File: config.mk
export PLATFORM = asap7
export DESIGN_NAME = rr_req_queue
export DESIGN_NICKNAME = d
export VERILOG_FILES = /design/src/rtl/arb_pkg.sv /design/src/rtl/rr_chan_fifo.sv /design/src/rtl/rr_req_queue.sv
export SDC_FILE = /design/constraint.sdc
export NUM_CORES = 1
export LEC_CHECK = 0
export BUFFER_PORTS_ARGS = -buffer_cell BUFx2_ASAP7_75t_R
export CORE_MARGIN = 1.5
export CORE_UTILIZATION = 45
export CORNER = BC
export DETAILED_ROUTE_END_ITERATION = 10
export HOLD_SLACK_MARGIN = 5.0
export PLACE_DENSITY_LB_ADDON = 0.12
export SLEW_MARGIN = 20
export SYNTH_ARGS = -nofsm -noshare
export SYNTH_HDL_FRONTEND = slang
export SYNTH_SLANG_ARGS = --single-unit
File: constraint.sdc
# times in ps, capacitances in fF
create_clock -name clk -period 295 [get_ports clk]
set_clock_uncertainty 15 [all_clocks]
set_input_delay 44.25 -clock clk [delete_from_list [all_inputs] [get_ports clk]]
set_output_delay 44.25 -clock clk [all_outputs]
set_load 0.5 [all_outputs]
File: src/rtl/arb_pkg.sv
// Shared parameters and grant-vector helpers for the round-robin request front end.
package arb_pkg;
  localparam int unsigned N_REQ  = 4;
  localparam int unsigned DATA_W = 8;
  localparam int unsigned ID_W   = $clog2(N_REQ);

  // True for an all-zero vector or exactly one bit set.
  function automatic logic onehot_ok(input logic [N_REQ-1:0] vec);
    return (vec & (vec - 1'b1)) == '0;
  endfunction

  function automatic logic [ID_W-1:0] oh2idx(input logic [N_REQ-1:0] vec);
    logic [ID_W-1:0] idx;
    idx = '0;
    for (int unsigned i = 0; i < N_REQ; i++)
      if (vec[i]) idx = idx | ID_W'(i);
    return idx;
  endfunction
endpackage

File: src/rtl/rr_chan_fifo.sv
// Single-channel request FIFO with combinational head; a push into a full FIFO is
// accepted only when the head is popped on the same edge.
module rr_chan_fifo #(
  parameter int unsigned DATA_W = 8,
  parameter int unsigned DEPTH  = 4
) (
  input  logic              clk,
  input  logic              rst,
  input  logic              push,
  input  logic              pop,
  input  logic [DATA_W-1:0] wdata,
  output logic [DATA_W-1:0] rdata,
  output logic              full,
  output logic              empty
);
  localparam int unsigned PTR_W = $clog2(DEPTH);

  logic [DATA_W-1:0] mem [DEPTH];
  logic [PTR_W-1:0]  wr_ptr;
  logic [PTR_W-1:0]  rd_ptr;
  logic [PTR_W:0]    count;
  logic              wr_en;
  logic              rd_en;

  assign full  = (count == (PTR_W+1)'(DEPTH));
  assign empty = (count == '0);
  assign rdata = mem[rd_ptr];
  assign rd_en = pop && !empty;
  // When full, the write slot equals the head slot; the head is read before it is overwritten.
  assign wr_en = push && (!full || rd_en);

  always_ff @(posedge clk or posedge rst) begin
    if (rst) begin
      wr_ptr <= '0;
      rd_ptr <= '0;
      count  <= '0;
    end else begin
      if (wr_en) wr_ptr <= wr_ptr + 1'b1;
      if (rd_en) rd_ptr <= rd_ptr + 1'b1;
      case ({wr_en, rd_en})
        2'b10:   count <= count + 1'b1;
        2'b01:   count <= count - 1'b1;
        default: count <= count;
      endcase
    end
  end

  always_ff @(posedge clk) begin
    if (wr_en) mem[wr_ptr] <= wdata;
  end
endmodule

File: src/rtl/rr_req_queue.sv
// Per-channel request queues feeding the round-robin arbiter; pops the granted
// channel and presents it as a registered one-cycle transfer.
module rr_req_queue #(
  parameter int unsigned N_REQ  = arb_pkg::N_REQ,
  parameter int unsigned DATA_W = arb_pkg::DATA_W,
  parameter int unsigned DEPTH  = 4
) (
  input  logic                      clk,
  input  logic                      rst,
  input  logic [N_REQ-1:0]          in_valid,
  input  logic [N_REQ*DATA_W-1:0]   in_data,
  output logic [N_REQ-1:0]          in_ready,
  output logic [N_REQ-1:0]          REQ,
  input  logic [N_REQ-1:0]          GNT,
  output logic                      out_valid,
  output logic [$clog2(N_REQ)-1:0]  out_id,
  output logic [DATA_W-1:0]         out_data,
  output logic                      gnt_err
);
  import arb_pkg::*;

  logic [N_REQ-1:0]         full;
  logic [N_REQ-1:0]         empty;
  logic [N_REQ-1:0]         pop;
  logic [DATA_W-1:0]        head [N_REQ];
  logic                     gnt_hits;
  logic                     pop_ok;
  logic                     bad_gnt;
  logic [$clog2(N_REQ)-1:0] pop_idx;

  for (genvar k = 0; k < N_REQ; k++) begin : g_chan
    rr_chan_fifo #(
      .DATA_W(DATA_W),
      .DEPTH (DEPTH)
    ) u_fifo (
      .clk  (clk),
      .rst  (rst),
      .push (in_valid[k]),
      .pop  (pop[k]),
      .wdata(in_data[k*DATA_W +: DATA_W]),
      .rdata(head[k]),
      .full (full[k]),
      .empty(empty[k])
    );
  end

  assign REQ      = ~empty;
  assign in_ready = ~full;

  always_comb begin
    gnt_hits = |(GNT & ~empty);
    pop_ok   = onehot_ok(GNT) && gnt_hits;
    bad_gnt  = !onehot_ok(GNT) || ((GNT != '0) && !gnt_hits);
    pop      = pop_ok ? GNT : '0;
    pop_idx  = oh2idx(GNT);
  end

  always_ff @(posedge clk or posedge rst) begin
    if (rst) begin
      out_valid <= 1'b0;
      out_id    <= '0;
      out_data  <= '0;
      gnt_err   <= 1'b0;
    end else begin
      out_valid <= pop_ok;
      gnt_err   <= bad_gnt;
      if (pop_ok) begin
        out_id   <= pop_idx;
        out_data <= head[pop_idx];
      end
    end
  end
endmodule
# Word-level counts from Yosys, hierarchy flattened
# Memories as Yosys holds them, arrays and structs flattened.
# Index checks and enable logic that the tools add are counted.
[word_totals]
reg_bits = 40
latchBits = 0
mem_bits_rw = 128
rom_bits = 0
input_bits = 42
out_inout_bits = 20
elab_cells = 110
n_memories = 4
[memory_table]
columns = ["memory", "depth", "width", "rd", "rd_clocked_by_memory_dff", "write_ports", "line", "rtl"]
rows = [
  ["g_chan[0].u_fifo.mem", 4, 8, 1, 0, 1, "rr_chan_fifo.sv:18", "logic [DATA_W-1:0] mem [DEPTH];"],
  ["g_chan[1].u_fifo.mem", 4, 8, 1, 0, 1, "rr_chan_fifo.sv:18", ""],
  ["g_chan[2].u_fifo.mem", 4, 8, 1, 0, 1, "rr_chan_fifo.sv:18", ""],
  ["g_chan[3].u_fifo.mem", 4, 8, 1, 0, 1, "rr_chan_fifo.sv:18", ""],
]
[classes]
add_sub_neg = 17
multipliers = 0
div = 0
magnitude_cmp = 1
n_eq_ne = 12
shifts = 0
mux = 19
bitwise = 5
reduce_logical = 36
[ops]
columns = ["op", "n"]
rows = [
  ["3-bit case mux with 2 select lines", 4],
  ["2-bit by 1-bit adder with 2-bit output (second input constant)", 8],
  ["8-bit binary-select mux with 2-bit select", 1],
  ["8-bit 2-to-1 mux", 2],
  ["3-bit by 1-bit adder with 3-bit output (second input constant)", 4],
  ["3-bit equality test (second input constant)", 4],
  ["3-bit zero test", 4],
  ["3-bit by 1-bit subtractor with 3-bit output (second input constant)", 4],
  ["1-bit logical AND", 10],
  ["1-bit zero test", 10],
  ["1-bit 2-to-1 mux", 9],
  ["4-bit bitwise AND", 2],
  ["2-bit by 1-bit equality test with 1-bit output (second input constant)", 4],
  ["2-bit equality test (second input constant)", 4],
  ["4-bit inverter", 2],
  ["2-bit nonzero test", 4],
  ["1-bit logical OR", 5],
  ["4-bit zero test", 1],
  ["2-bit 2-to-1 mux", 2],
  ["4-bit 2-to-1 mux", 1],
  ["4-bit nonzero test", 1],
  ["4-bit OR reduction", 1],
  ["4-bit by 1-bit subtractor with 4-bit output (second input constant)", 1],
  ["3-bit greater-or-equal comparator (second input constant)", 1],
  ["2-bit inverter with 3-bit output", 1],
]

# Logic depth before layout (Yosys ltp)
# Gate-level depths: netlist of run 1.
[depth]
word_depth = 11
ltp_mapped = 9
ltp_nobuf = 6

# By module
# A second synthesis of run 1 with hierarchy kept.
[hier_totals]
hier_cells = 994
hier_area_um2 = 128.494
[by_module_without_submodules]
columns = ["module", "n_inst", "cells_each", "area_per_inst_um2", "seq_area_each_um2"]
rows = [
  ["rr_chan_fifo", 4, 219, 28.606, 11.985],
  ["rr_req_queue", 1, 118, 14.070, 4.549],
]

# Worst setup path after synthesis of run 1
# No wires, ideal clock.
[synth_path]
kind = "input-to-reg"
from = "input port GNT[0]"
to = "memory g_chan[1].u_fifo.mem[1][6]"
setup_time_ps = 15.0
t_arrival_ps = 201.9
required_ps = 265.0
setup_slack_ps = 63.1
stages = 9
path_buffers = 4
cell_sequence = "BUFx6f OR3x1 OA211x2 BUFx6f OR4x1 BUFx6f BUFx12f NAND2x1 OA21x2"
[synth_between]
elab_chain_cells = 10
word_cells_on_any_way = 12
cone_classes = "add/sub: 1; mux: 3; bitwise: 2; reduce/logical: 6"
[synth_lines]
columns = ["element", "line", "rtl"]
rows = [
  ["from (decl)", "rr_req_queue.sv:14", "input logic [N_REQ-1:0] GNT,"],
  ["4-bit by 1-bit subtractor with 4-bit output", "arb_pkg.sv:9", "return (vec & (vec - 1'b1)) == '0;"],
  ["4-bit bitwise AND", "arb_pkg.sv:9", ""],
  ["4-bit zero test", "arb_pkg.sv:9", ""],
  ["1-bit logical AND (*)", "rr_req_queue.sv:52", "pop_ok = onehot_ok(GNT) && gnt_hits;"],
  ["4-bit 2-to-1 mux (*)", "rr_req_queue.sv:54", "pop = pop_ok ? GNT : '0;"],
  ["1-bit logical AND (*)", "rr_chan_fifo.sv:28", "assign rd_en = pop && !empty;"],
  ["1-bit logical OR (*)", "rr_chan_fifo.sv:30", "assign wr_en = push && (!full || rd_en);"],
  ["1-bit logical AND (*)", "rr_chan_fifo.sv:30", ""],
  ["1-bit 2-to-1 mux (*)", "rr_chan_fifo.sv:49", "if (wr_en) mem[wr_ptr] <= wdata;"],
  ["1-bit 2-to-1 mux (not written as such) (*)", "rr_chan_fifo.sv:49", ""],
  ["to (decl)", "rr_chan_fifo.sv:18", ""],
]
# Every way passes the cells marked *; elsewhere a longest branch is shown, timed or not.

# Worst setup path in the final report of run 1
[layout_path]
from = "register g_chan[0].u_fifo.count[0]"
to = "output port in_ready[0]"
[layout_between]
elab_chain_cells = 2
[layout_lines]
columns = ["element", "line", "rtl"]
rows = [
  ["from (decl)", "rr_chan_fifo.sv:21", "logic [PTR_W:0] count;"],
  ["from (signal assigned)", "rr_chan_fifo.sv:41", "2'b10: count <= count + 1'b1;"],
  ["from (signal assigned)", "rr_chan_fifo.sv:42", "2'b01: count <= count - 1'b1;"],
  ["from (signal assigned)", "rr_chan_fifo.sv:43", "default: count <= count;"],
  ["3-bit equality test", "rr_chan_fifo.sv:25", "assign full = (count == (PTR_W+1)'(DEPTH));"],
  ["4-bit inverter", "rr_req_queue.sv:48", "assign in_ready = ~full;"],
  ["to (decl)", "rr_req_queue.sv:12", "output logic [N_REQ-1:0] in_ready,"],
]
# Every way passes these cells.

==> impl_metrics.py, run 1 <==
metrics = {
    "outcome": {
        "status": "completed",
    },
    "pwr": {
        "p_leak_nw": 80.60,
        "p_per_area_mw_per_mm2": 36300,
        "p_int_mw": 3.325,
        "p_sw_mw": 1.614,
        "seq_power_share_pct": 40.0,
        "ir_worst_vdd_uv": 10420,
        "fin_total_pwr_mw": 4.940,
        "p_clk_share_pct": 18.1,
        "comb_power_share_pct": 42.0,
        "p_sw_share_pct": 32.68,
    },
    "layout": {
        "n_fill_cell": 1432,
        "final_area_sq_um": 136.1,
        "n_antenna_cell": 0,
        "drive_above_1_share_pct": 41.25,
        "area_growth_pct": 14.57,
        "nNetsFinal": 1086,
    },
    "clocking": {
        "path_clk_slew_ps": 14,
        "clock_latency_ps": 65,
        "cts_buffers": 17,
        "cts-htree-levels": 4,
        "cts_sinks": 168,
        "clk_path_buf_depth": 2,
        "cts_tree": "built",
        "cts_resized": 0,
        "root_buffer": "BUFx4",
        "ctsHoldBuffers": 74,
        "cts_setup_buffers": 0,
    },
    "routing": {
        "wl_per_cell_um": 1.941,
        "vias": 7865,
        "firstDrtPassIters": 3,
        "m2Wirelength_um": 1091,
        "finalWirelength_um": 2281,
        "route.detailed.drc": 0,
        "antenna_left": 0,
        "dr_wl_m3_um": 970,
        "drtIter0Drc": 177,
        "vias_per_cell": 6.694,
        "dr_wl_m4_um": 159,
    },
    "place": {
        "dp_slack_ps": 48.50,
        "placed_cell_area_sq_um": 123.9,
        "dp_hpwl_um": 1574,
        "portBuffers": 61,
        "place_congestion": 0.5354,
    },
    "timing": {
        "relSlewSlack_pct": 65.39,
        "fmax_mhz": 4192,
        "fin_setup_tns_ps": 0,
        "period_minus_slack_ps": 238.6,
        "period_share_pct": 80.87,
        "finalHoldViolCount": 0,
        "setup_ws_ps": 56.45,
        "setup_viol": 0,
        "finalHoldWorstSlack_ps": 6.704,
        "rsz0062_at_grt": "no",
        "drv_slew": 0,
        "worst_pin_slew_ps": 110.7,
    },
    "floorplanning": {
        "die_height_um": 19.25,
        "fp-row-count": 59,
        "ios": 62,
        "core_sq_um": 258.1,
        "die-area_sq_um": 370.4,
        "initial_core_util_pct": 46.03,
        "fp.dieW_um": 19.25,
    },
    "flow_run": {
        "cap_violations": 0,
    },
    "worst_hold_path": {
        "min_path_type": "in2reg",
        "whs_endpoint": "g_chan[1].u_fifo.mem[0][5]",
        "min_path_cells": 4,
        "min_from": "in_data[13]",
    },
    "setup_path": {
        "cp.arrival_ps": 179,
        "r2r-start": "g_chan[2].u_fifo.count[0]",
        "rr_worst_depth": 6,
        "crit_type": "reg2out",
        "required_ps": 236,
        "ff2ff_setup_slack_ps": 66,
        "cp_max_fo": 6,
        "cp-start-kind": "flop",
        "rr_endpoint": "g_chan[2].u_fifo.mem[3][1]",
        "worst_setup_path_end_kind": "output pin",
    },
    "logic_synthesis": {
        "syn_area_per_cell_sq_um": 0.1358,
        "yosys_warnings": 1,
        "synth_cells": 875,
        "ys_seq_elements": 168,
        "synth_area_sq_um": 118.8,
        "synth-seq-area-share_pct": 44.18,
        "synth_cell_types": 32,
    },
    "global_route": {
        "grt_pass1_vias": 6931,
        "overflow": 0,
        "grt_pass1_wl_um": 3536,
        "grt_max_degree": 41,
        "grt_usage_pct": 7.471,
    },
}
## worst max-delay path, stage by stage (launching register included)
cell and delay [ps]:
DFFASRHQNx1 59, NAND2x1 26, OR2x2 19, BUFx2 12
## state kept, by name (all words and copies together), names as in the netlist
signal	flops
out_data	8
g_chan.u_fifo.mem	128
g_chan.u_fifo.rd_ptr	8
g_chan.u_fifo.count	12
out_valid	1
g_chan.u_fifo.wr_ptr	8
out_id	2
gnt_err	1
## power groups by stage
stage	Combinational [mW]	Sequential (mW)	Clock (mW)
floorplan	1.92	1.96	0
global placement	2.02	2.01	0
detailed placement	2.04	2.00	0
CTS	2.07	1.98	0.900
global route	2.17	2.01	0.924
finish	2.07	1.98	0.892
## routing by layer
layer / part of all wire (%) / GRT usage [%]
M7: 0 / 0
M6: 0 / 0
M5: 2.6 / 1.947
M4: 7.0 / 1.839
M3: 43 / 12.87
M2: 48 / 20.23
## cell families (layout without fill, tap and decap cells)
group / after synthesis / in the layout / share of synthesized area [%]
buf+inv: 165 / 308 / 9.487
compound gates: 249 / 249 / 22.48
fa+ha+maj: 1 / 1 / 0.1105
xor+xnor: 27 / 27 / 3.645
other cells: 1 / 40 / 0.03682
simple gates: 264 / 264 / 20.05
flops: 168 / 168 / 44.18
## how the worst max path moves through the flow
stage	from	end	cells past startpoint	slack (ps)
final	g_chan[0].u_fifo.count[0]	in_ready[0]	3	56
after global routing	g_chan[0].u_fifo.count[0]	in_ready[0]	3	49
after CTS	g_chan[0].u_fifo.count[0]	in_ready[0]	3	55
after detailed placement	GNT[0]	g_chan[1].u_fifo.mem[1][7]	7	49
after global placement	GNT[0]	g_chan[1].u_fifo.mem[1][7]	7	50
after floorplan	GNT[0]	g_chan[1].u_fifo.mem[1][6]	9	63
## synthesized netlist by cell type, drive strengths merged
library cell  number  area share [%]
AND3              12            0.88
OA33              16             2.0
OR4               12             1.0
DFFHQN           128              31
OA21             106             9.1
NAND2            168              12
OR3               11            0.95
AOI22              2            0.25
AOI211             1            0.15
XOR2               3            0.41
NAND3              2            0.27
OR2                7            0.52
NOR3               3            0.41
AO211              1            0.20
AND2               8            0.59
BUF               55             5.4
DFFASRHQN         40              13
AO21              51             3.8
MAJ                1            0.11
XNOR2             24             3.2
NOR2              39             2.9
INV              110             4.1
TIEHI              1           0.037
AO32               4            0.39
OA211             67             6.6
AND4               2            0.17
AOI21              1           0.098
## placed cells by master (no fill, tap or decap), drive strengths merged
| cell type | instances |
|---|---|
| AND4 | 2 |
| DFFASRHQN | 40 |
| OR2 | 7 |
| BUF | 189 |
| TIEHI | 40 |
| NOR2 | 39 |
| OA211 | 67 |
| AOI211 | 1 |
| OR4 | 12 |
| NAND2 | 168 |
| OA21 | 106 |
| OA33 | 16 |
| AO211 | 1 |
| AO32 | 4 |
| AOI22 | 2 |
| DFFHQN | 128 |
| XOR2 | 3 |
| NOR3 | 3 |
| AND3 | 12 |
| INV | 119 |
| OR3 | 11 |
| AND2 | 8 |
| XNOR2 | 24 |
| AOI21 | 1 |
| MAJ | 1 |
| AO21 | 51 |
| NAND3 | 2 |
## per-stage QoR
step	cells	utilization, %
global placement	1060	48.02
global route	1175	52.74
floorplan	914	-
finish	1175	52.74
CTS	1166	52.49
detailed placement	1060	48.02
## final cells by class
cell class | instances | area (sq um) | share of cell area [%]
Multi-Input combinational cell | 541 | 55.00 | 40.41
Inverter | 110 | 4.811 | 3.535
Clock inverter | 9 | 0.8748 | 0.6427
Tie cell | 40 | 1.750 | 1.285
Timing Repair Buffer | 166 | 12.48 | 9.170
Sequential cell | 168 | 52.49 | 38.56
Clock buffer | 23 | 5.263 | 3.867
Tap cell | 118 | 3.441 | 2.528
Power figures use the tool's default switching activity.
==> run 2, diff against run 1 <==
==> constraint.sdc (replaced) <==
# times in ps, capacitances in fF
create_clock -name clk -period 240 [get_ports clk]
set_clock_uncertainty 15 [all_clocks]
set_input_delay 36 -clock clk [delete_from_list [all_inputs] [get_ports clk]]
set_output_delay 36 -clock clk [all_outputs]
set_load 0.5 [all_outputs]
==> run 2 against run 1 <==
Total power grew 24%. Utilization grew 2.2 points. Setup slack lost 48 ps. Hold slack gained 1.4 ps. Sequential power grew 21%. Global-route usage grew 0.27 points. Highest routed layer unchanged. Via count grew 4.5%. Largest power group unchanged. Clock-buffer cell count shrank 2. Routed wire length grew 2.6%. Non-clock buffer count grew 68. Clock power grew 10%.
==> impl_metrics.py, run 2 (synthesis results as in run 1) <==
metrics = {
    "layout": {
        "reg.largest.list": "g_chan.u_fifo.mem: 128 flops, g_chan.u_fifo.count: 12 flops",
        "largest_reg_flops": 128,
        "layout_common_cells": "BUFx2, NAND2x1, DFFHQNx1, INVx1, OA21x2",
        "drive_above_1_share_pct": 44.80,
        "stdcell_count": 1243,
        "n_antenna_cell": 0,
        "mostFrequentLayoutCell": "BUFx2",
        "area_growth_pct": 19.45,
        "final_area_sq_um": 141.9,
        "top_register": "g_chan.u_fifo.mem",
        "postLayoutCoreUtil_pct": 54.99,
        "nNetsFinal": 1154,
        "n_fill_cell": 1447,
    },
    "place": {
        "placed_cell_area_sq_um": 125.7,
        "dp_hpwl_um": 1574,
        "portBuffers": 61,
        "placed_cells": 1070,
        "place_congestion": 0.5331,
        "dp_slack_ps": 10.77,
    },
    "routing": {
        "dr_wl_m3_um": 998,
        "wl_per_cell_um": 1.883,
        "firstDrtPassIters": 4,
        "route.detailed.drc": 0,
        "vias": 8215,
        "m2Wirelength_um": 1129,
        "vias_per_cell": 6.609,
        "drtIter0Drc": 229,
        "finalWirelength_um": 2341,
        "dr_wl_m4_um": 155,
        "antenna_left": 0,
    },
    "timing": {
        "rsz0062_at_grt": "no",
        "finalHoldWorstSlack_ps": 8.132,
        "period_share_pct": 96.28,
        "drv_slew": 0,
        "setup_ws_ps": 8.929,
        "fin_setup_tns_ps": 0,
        "setup_viol": 0,
        "worst_pin_slew_ps": 119.9,
        "fmax_mhz": 4328,
        "finalHoldViolCount": 0,
        "period_minus_slack_ps": 231.1,
        "relSlewSlack_pct": 62.53,
    },
    "setup_path": {
        "worst_setup_path_end_kind": "output pin",
        "crit_type": "reg2out",
        "cp-start-kind": "flop",
        "cp.arrival_ps": 180,
        "cp_max_fo": 6,
        "required_ps": 189,
    },
    "clocking": {
        "root_buffer": "BUFx4",
        "clock_latency_ps": 65,
        "clk_path_buf_depth": 2,
        "ctsHoldBuffers": 140,
        "cts_buffers": 17,
        "cts_setup_buffers": 0,
        "path_clk_slew_ps": 15,
        "cts-htree-levels": 4,
        "cts_resized": 0,
        "cts_tree": "built",
        "cts_sinks": 168,
    },
    "floorplanning": {
        "die_height_um": 19.25,
        "die-area_sq_um": 370.4,
        "initial_core_util_pct": 46.03,
        "ios": 62,
        "fp.dieW_um": 19.25,
        "fp-row-count": 59,
        "core_sq_um": 258.1,
    },
    "global_route": {
        "grt_pass1_wl_um": 3711,
        "grt_max_degree": 41,
        "grt_usage_pct": 7.744,
        "grt_pass1_vias": 7436,
        "overflow": 0,
    },
    "outcome": {
        "status": "completed",
    },
    "pwr": {
        "p_leak_nw": 84.66,
        "p_per_area_mw_per_mm2": 43330,
        "ir_worst_vdd_uv": 12310,
        "fin_total_pwr_mw": 6.149,
    },
    "flow_run": {
        "cap_violations": 0,
    },
    "worst_hold_path": {
        "min_path_type": "in2reg",
    },
}
[run 2: cell count changes in the layout (fill, tap and decap cells not counted), sizes merged]
| cell | previous run | this run |
|---|---|---|
| BUF | 189 | 255 |
| CKINVDC | 0 | 3 |
| INV | 119 | 118 |
[run 2: critical path, cell delays in order (launching register included)]
cell and delay (ps):
DFFASRHQNx1 60, NAND2x1 25, OR2x2 18, BUFx2 12
[run 2: cell type report]
cell class / count / area [sq um] / share of cell area (%)
Tie cell: 40 / 1.750 / 1.233
Inverter: 110 / 4.811 / 3.391
Clock buffer: 21 / 4.068 / 2.867
Timing Repair Buffer: 234 / 18.46 / 13.01
Clock inverter: 11 / 1.895 / 1.336
Tap cell: 118 / 3.441 / 2.425
Sequential cell: 168 / 52.49 / 36.99
Multi-Input combinational cell: 541 / 55.00 / 38.75
[run 2: layer usage]
metal  GRT usage [%]  share of wire, %  vias up
M5             1.794               2.5        0
M1                 -                 -     3337
M3             13.35                43      331
M7                 0                 0        -
M6                 0                 0        0
M2             21.09                48     4503
M4             1.966               6.6       44
[run 2: report_power, final]
part / switching, mW / internal (mW) / total [mW]
Combinational: 1.16 / 1.61 / 2.77
Sequential: 0.419 / 1.98 / 2.40
Clock: 0.470 / 0.511 / 0.981
Total: 2.05 / 4.10 / 6.15
[run 2: worst paths after layout]
kind	start	endpoint	slack, ps	cells past startpoint
worst min register to register	g_chan[3].u_fifo.mem[3][5]	g_chan[3].u_fifo.mem[3][5]	30	2
max in group asynchronous	rst	out_id[1]	151	6
worst max-delay path	g_chan[0].u_fifo.count[0]	in_ready[0]	9	3
worst max register to register	g_chan[3].u_fifo.count[0]	g_chan[3].u_fifo.mem[0][7]	10	7
worst min-delay path	in_data[7]	g_chan[0].u_fifo.mem[0][7]	8	5
min in group asynchronous	rst	g_chan[1].u_fifo.count[0]	13	6
==> run 3, diff against run 2 <==
--- a/config.mk
+++ b/config.mk
@@ -7,7 +7,7 @@
 export LEC_CHECK = 0
 export BUFFER_PORTS_ARGS = -buffer_cell BUFx2_ASAP7_75t_R
 export CORE_MARGIN = 1.5
-export CORE_UTILIZATION = 45
+export CORE_UTILIZATION = 41
 export CORNER = BC
 export DETAILED_ROUTE_END_ITERATION = 10
 export HOLD_SLACK_MARGIN = 5.0
==> run 3 against run 2 <==
Non-clock buffer count increased by 4. Total power increased by 0.25%. Hold slack improved by 2.2 ps. Global-route usage decreased by 0.29 points. Final area about the same. Maximum frequency increased by 0.96%. Critical endpoint unchanged.
==> impl_metrics.py, run 3 (synthesis results as in run 1) <==
metrics = {
    "outcome": {
        "status": "completed",
    },
    "layout": {
        "n_fill_cell": 1565,
        "multi_input_area_sq_um": 55.00,
        "postLayoutCoreUtil_pct": 49.80,
        "drive_above_1_share_pct": 45.00,
        "largest_reg_flops": 128,
        "top_register": "g_chan.u_fifo.mem",
        "final_area_sq_um": 141.8,
        "n_antenna_cell": 0,
        "mostFrequentLayoutCell": "BUFx2",
        "final-seq-area_sq_um": 52.49,
        "reg.largest.list": "g_chan.u_fifo.mem: 128 flops, g_chan.u_fifo.count: 12 flops",
        "area_growth_pct": 19.37,
        "nNetsFinal": 1158,
        "layout_common_cells": "BUFx2, NAND2x1, DFFHQNx1, INVx1, OA21x2",
    },
    "clocking": {
        "root_buffer": "BUFx4",
        "cts_tree": "built",
        "cts_buffers": 17,
        "clk_path_buf_depth": 2,
        "cts-htree-levels": 4,
        "cts_setup_buffers": 0,
        "path_clk_slew_ps": 12,
        "clock_latency_ps": 64,
        "cts_sinks": 168,
        "cts_resized": 0,
    },
    "pwr": {
        "ir_worst_vdd_uv": 9205,
        "p_leak_nw": 84.93,
        "p_per_area_mw_per_mm2": 43470,
    },
    "floorplanning": {
        "fp-row-count": 62,
        "initial_core_util_pct": 41.72,
        "ios": 62,
        "die_height_um": 20.02,
        "fp.dieW_um": 20.02,
        "core_sq_um": 284.7,
        "die-area_sq_um": 400.9,
    },
    "global_route": {
        "grt_pass1_wl_um": 3823,
        "overflow": 0,
        "grt_usage_pct": 7.449,
        "grt_pass1_vias": 7522,
        "grt_max_degree": 35,
    },
    "timing": {
        "period_share_pct": 95.36,
        "rsz0062_at_grt": "no",
        "fmax_mhz": 4369,
        "fin_setup_tns_ps": 0,
        "period_minus_slack_ps": 228.9,
        "finalHoldWorstSlack_ps": 10.38,
        "drv_slew": 0,
        "relSlewSlack_pct": 80.26,
        "setup_viol": 0,
        "worst_pin_slew_ps": 63.17,
        "finalHoldViolCount": 0,
    },
    "routing": {
        "antenna_left": 0,
        "wl_per_cell_um": 1.936,
        "vias": 8284,
        "vias_per_cell": 6.611,
        "firstDrtPassIters": 4,
        "route.detailed.drc": 0,
        "finalWirelength_um": 2426,
        "drtIter0Drc": 233,
    },
    "place": {
        "portBuffers": 61,
        "place_congestion": 0.5414,
        "dp_hpwl_um": 1637,
        "placed_cell_area_sq_um": 126.1,
    },
    "setup_path": {
        "path_cells": "NAND2x1 > OR2x2 > BUFx2",
        "max_stage_delay_ps": 58,
        "required_ps": 189,
        "slowest_stage": "DFFASRHQNx1",
        "ff2ff_setup_slack_ps": 12,
        "worst_setup_path_end_kind": "output pin",
        "crit_type": "reg2out",
        "cp_max_fo": 6,
        "cp.arrival_ps": 178,
        "cp-start-kind": "flop",
    },
    "worst_hold_path": {
        "min_path_type": "in2reg",
    },
    "flow_run": {
        "cap_violations": 0,
    },
}
run 3: cell types whose count changed in the layout (fill, tap and decap cells not counted):
cell / previous run / this run
INVx3: 0 / 5
BUFx12: 0 / 5
CKINVDCx5p33: 1 / 0
INVx8: 1 / 0
BUFx3: 16 / 19
BUFx24: 1 / 0
INVx5: 6 / 0
BUFx4f: 1 / 2
CKINVDCx6p67: 2 / 0
BUFx2: 204 / 206
INVx6: 1 / 0
run 3: path summary, 6_finish.rpt:
| kind | startpoint | to | depth (start not counted) |
|---|---|---|---|
| worst max-delay path | g_chan[0].u_fifo.count[0] | in_ready[0] | 3 |
| worst min register to register | g_chan[0].u_fifo.mem[3][1] | g_chan[0].u_fifo.mem[3][1] | 2 |
| max in group asynchronous | rst | out_data[6] | 6 |
| worst max register to register | g_chan[3].u_fifo.count[1] | g_chan[3].u_fifo.mem[0][1] | 7 |
| worst min-delay path | in_valid[2] | g_chan[2].u_fifo.count[0] | 5 |
| min in group asynchronous | rst | g_chan[0].u_fifo.count[2] | 6 |
run 3: layer usage:
metal / up-vias / routed length (um) / global-route usage (%)
M6: 0 / 0 / 0
M4: 53 / 168 / 2.043
M3: 280 / 1064 / 13.34
M7: - / 0 / 0
M1: 3345 / - / -
M2: 4606 / 1132 / 19.22
M5: 0 / 61 / 1.964
run 3: report_power, final:
group	internal, mW	switching (mW)
clock network	0.579	0.401
logic	1.61	1.18
registers	1.98	0.414
total	4.17	1.99
run 3: layout make-up:
type,instances,share of cell area [%]
multi-input cells,541,38.78
flip-flops and latches,168,37.01
repair buffers,238,13.25
clock buffers,27,3.516
inverters,110,3.393
well taps,124,2.550
tie cells,40,1.234
clock inverters,5,0.2570
run 3: through the flow:
step | total power, mW | worst slack, ps | std cells
3_3_place_gp | 5.036 | 12.02 | 1079
2_1_floorplan | 4.764 | 12.70 | 914
5_1_grt | 6.379 | 2.690 | 1253
3_5_place_dp | 5.040 | 10.59 | 1079
4_1_cts | 6.180 | 8.198 | 1253
6_report | 6.165 | 11.14 | 1253
run 3: timing repair:
action                                 4_1_cts  5_1_grt
hold buffers                               142        0
setup endpoints to repair                    0        0
endpoints found under the hold margin      158        0
run 3: worst max-delay path, delay by kind of cell, from the launching register on:
kind	cells	cell delay [ps]
simple gates	2	43
buf+inv	1	12
flops	1	58
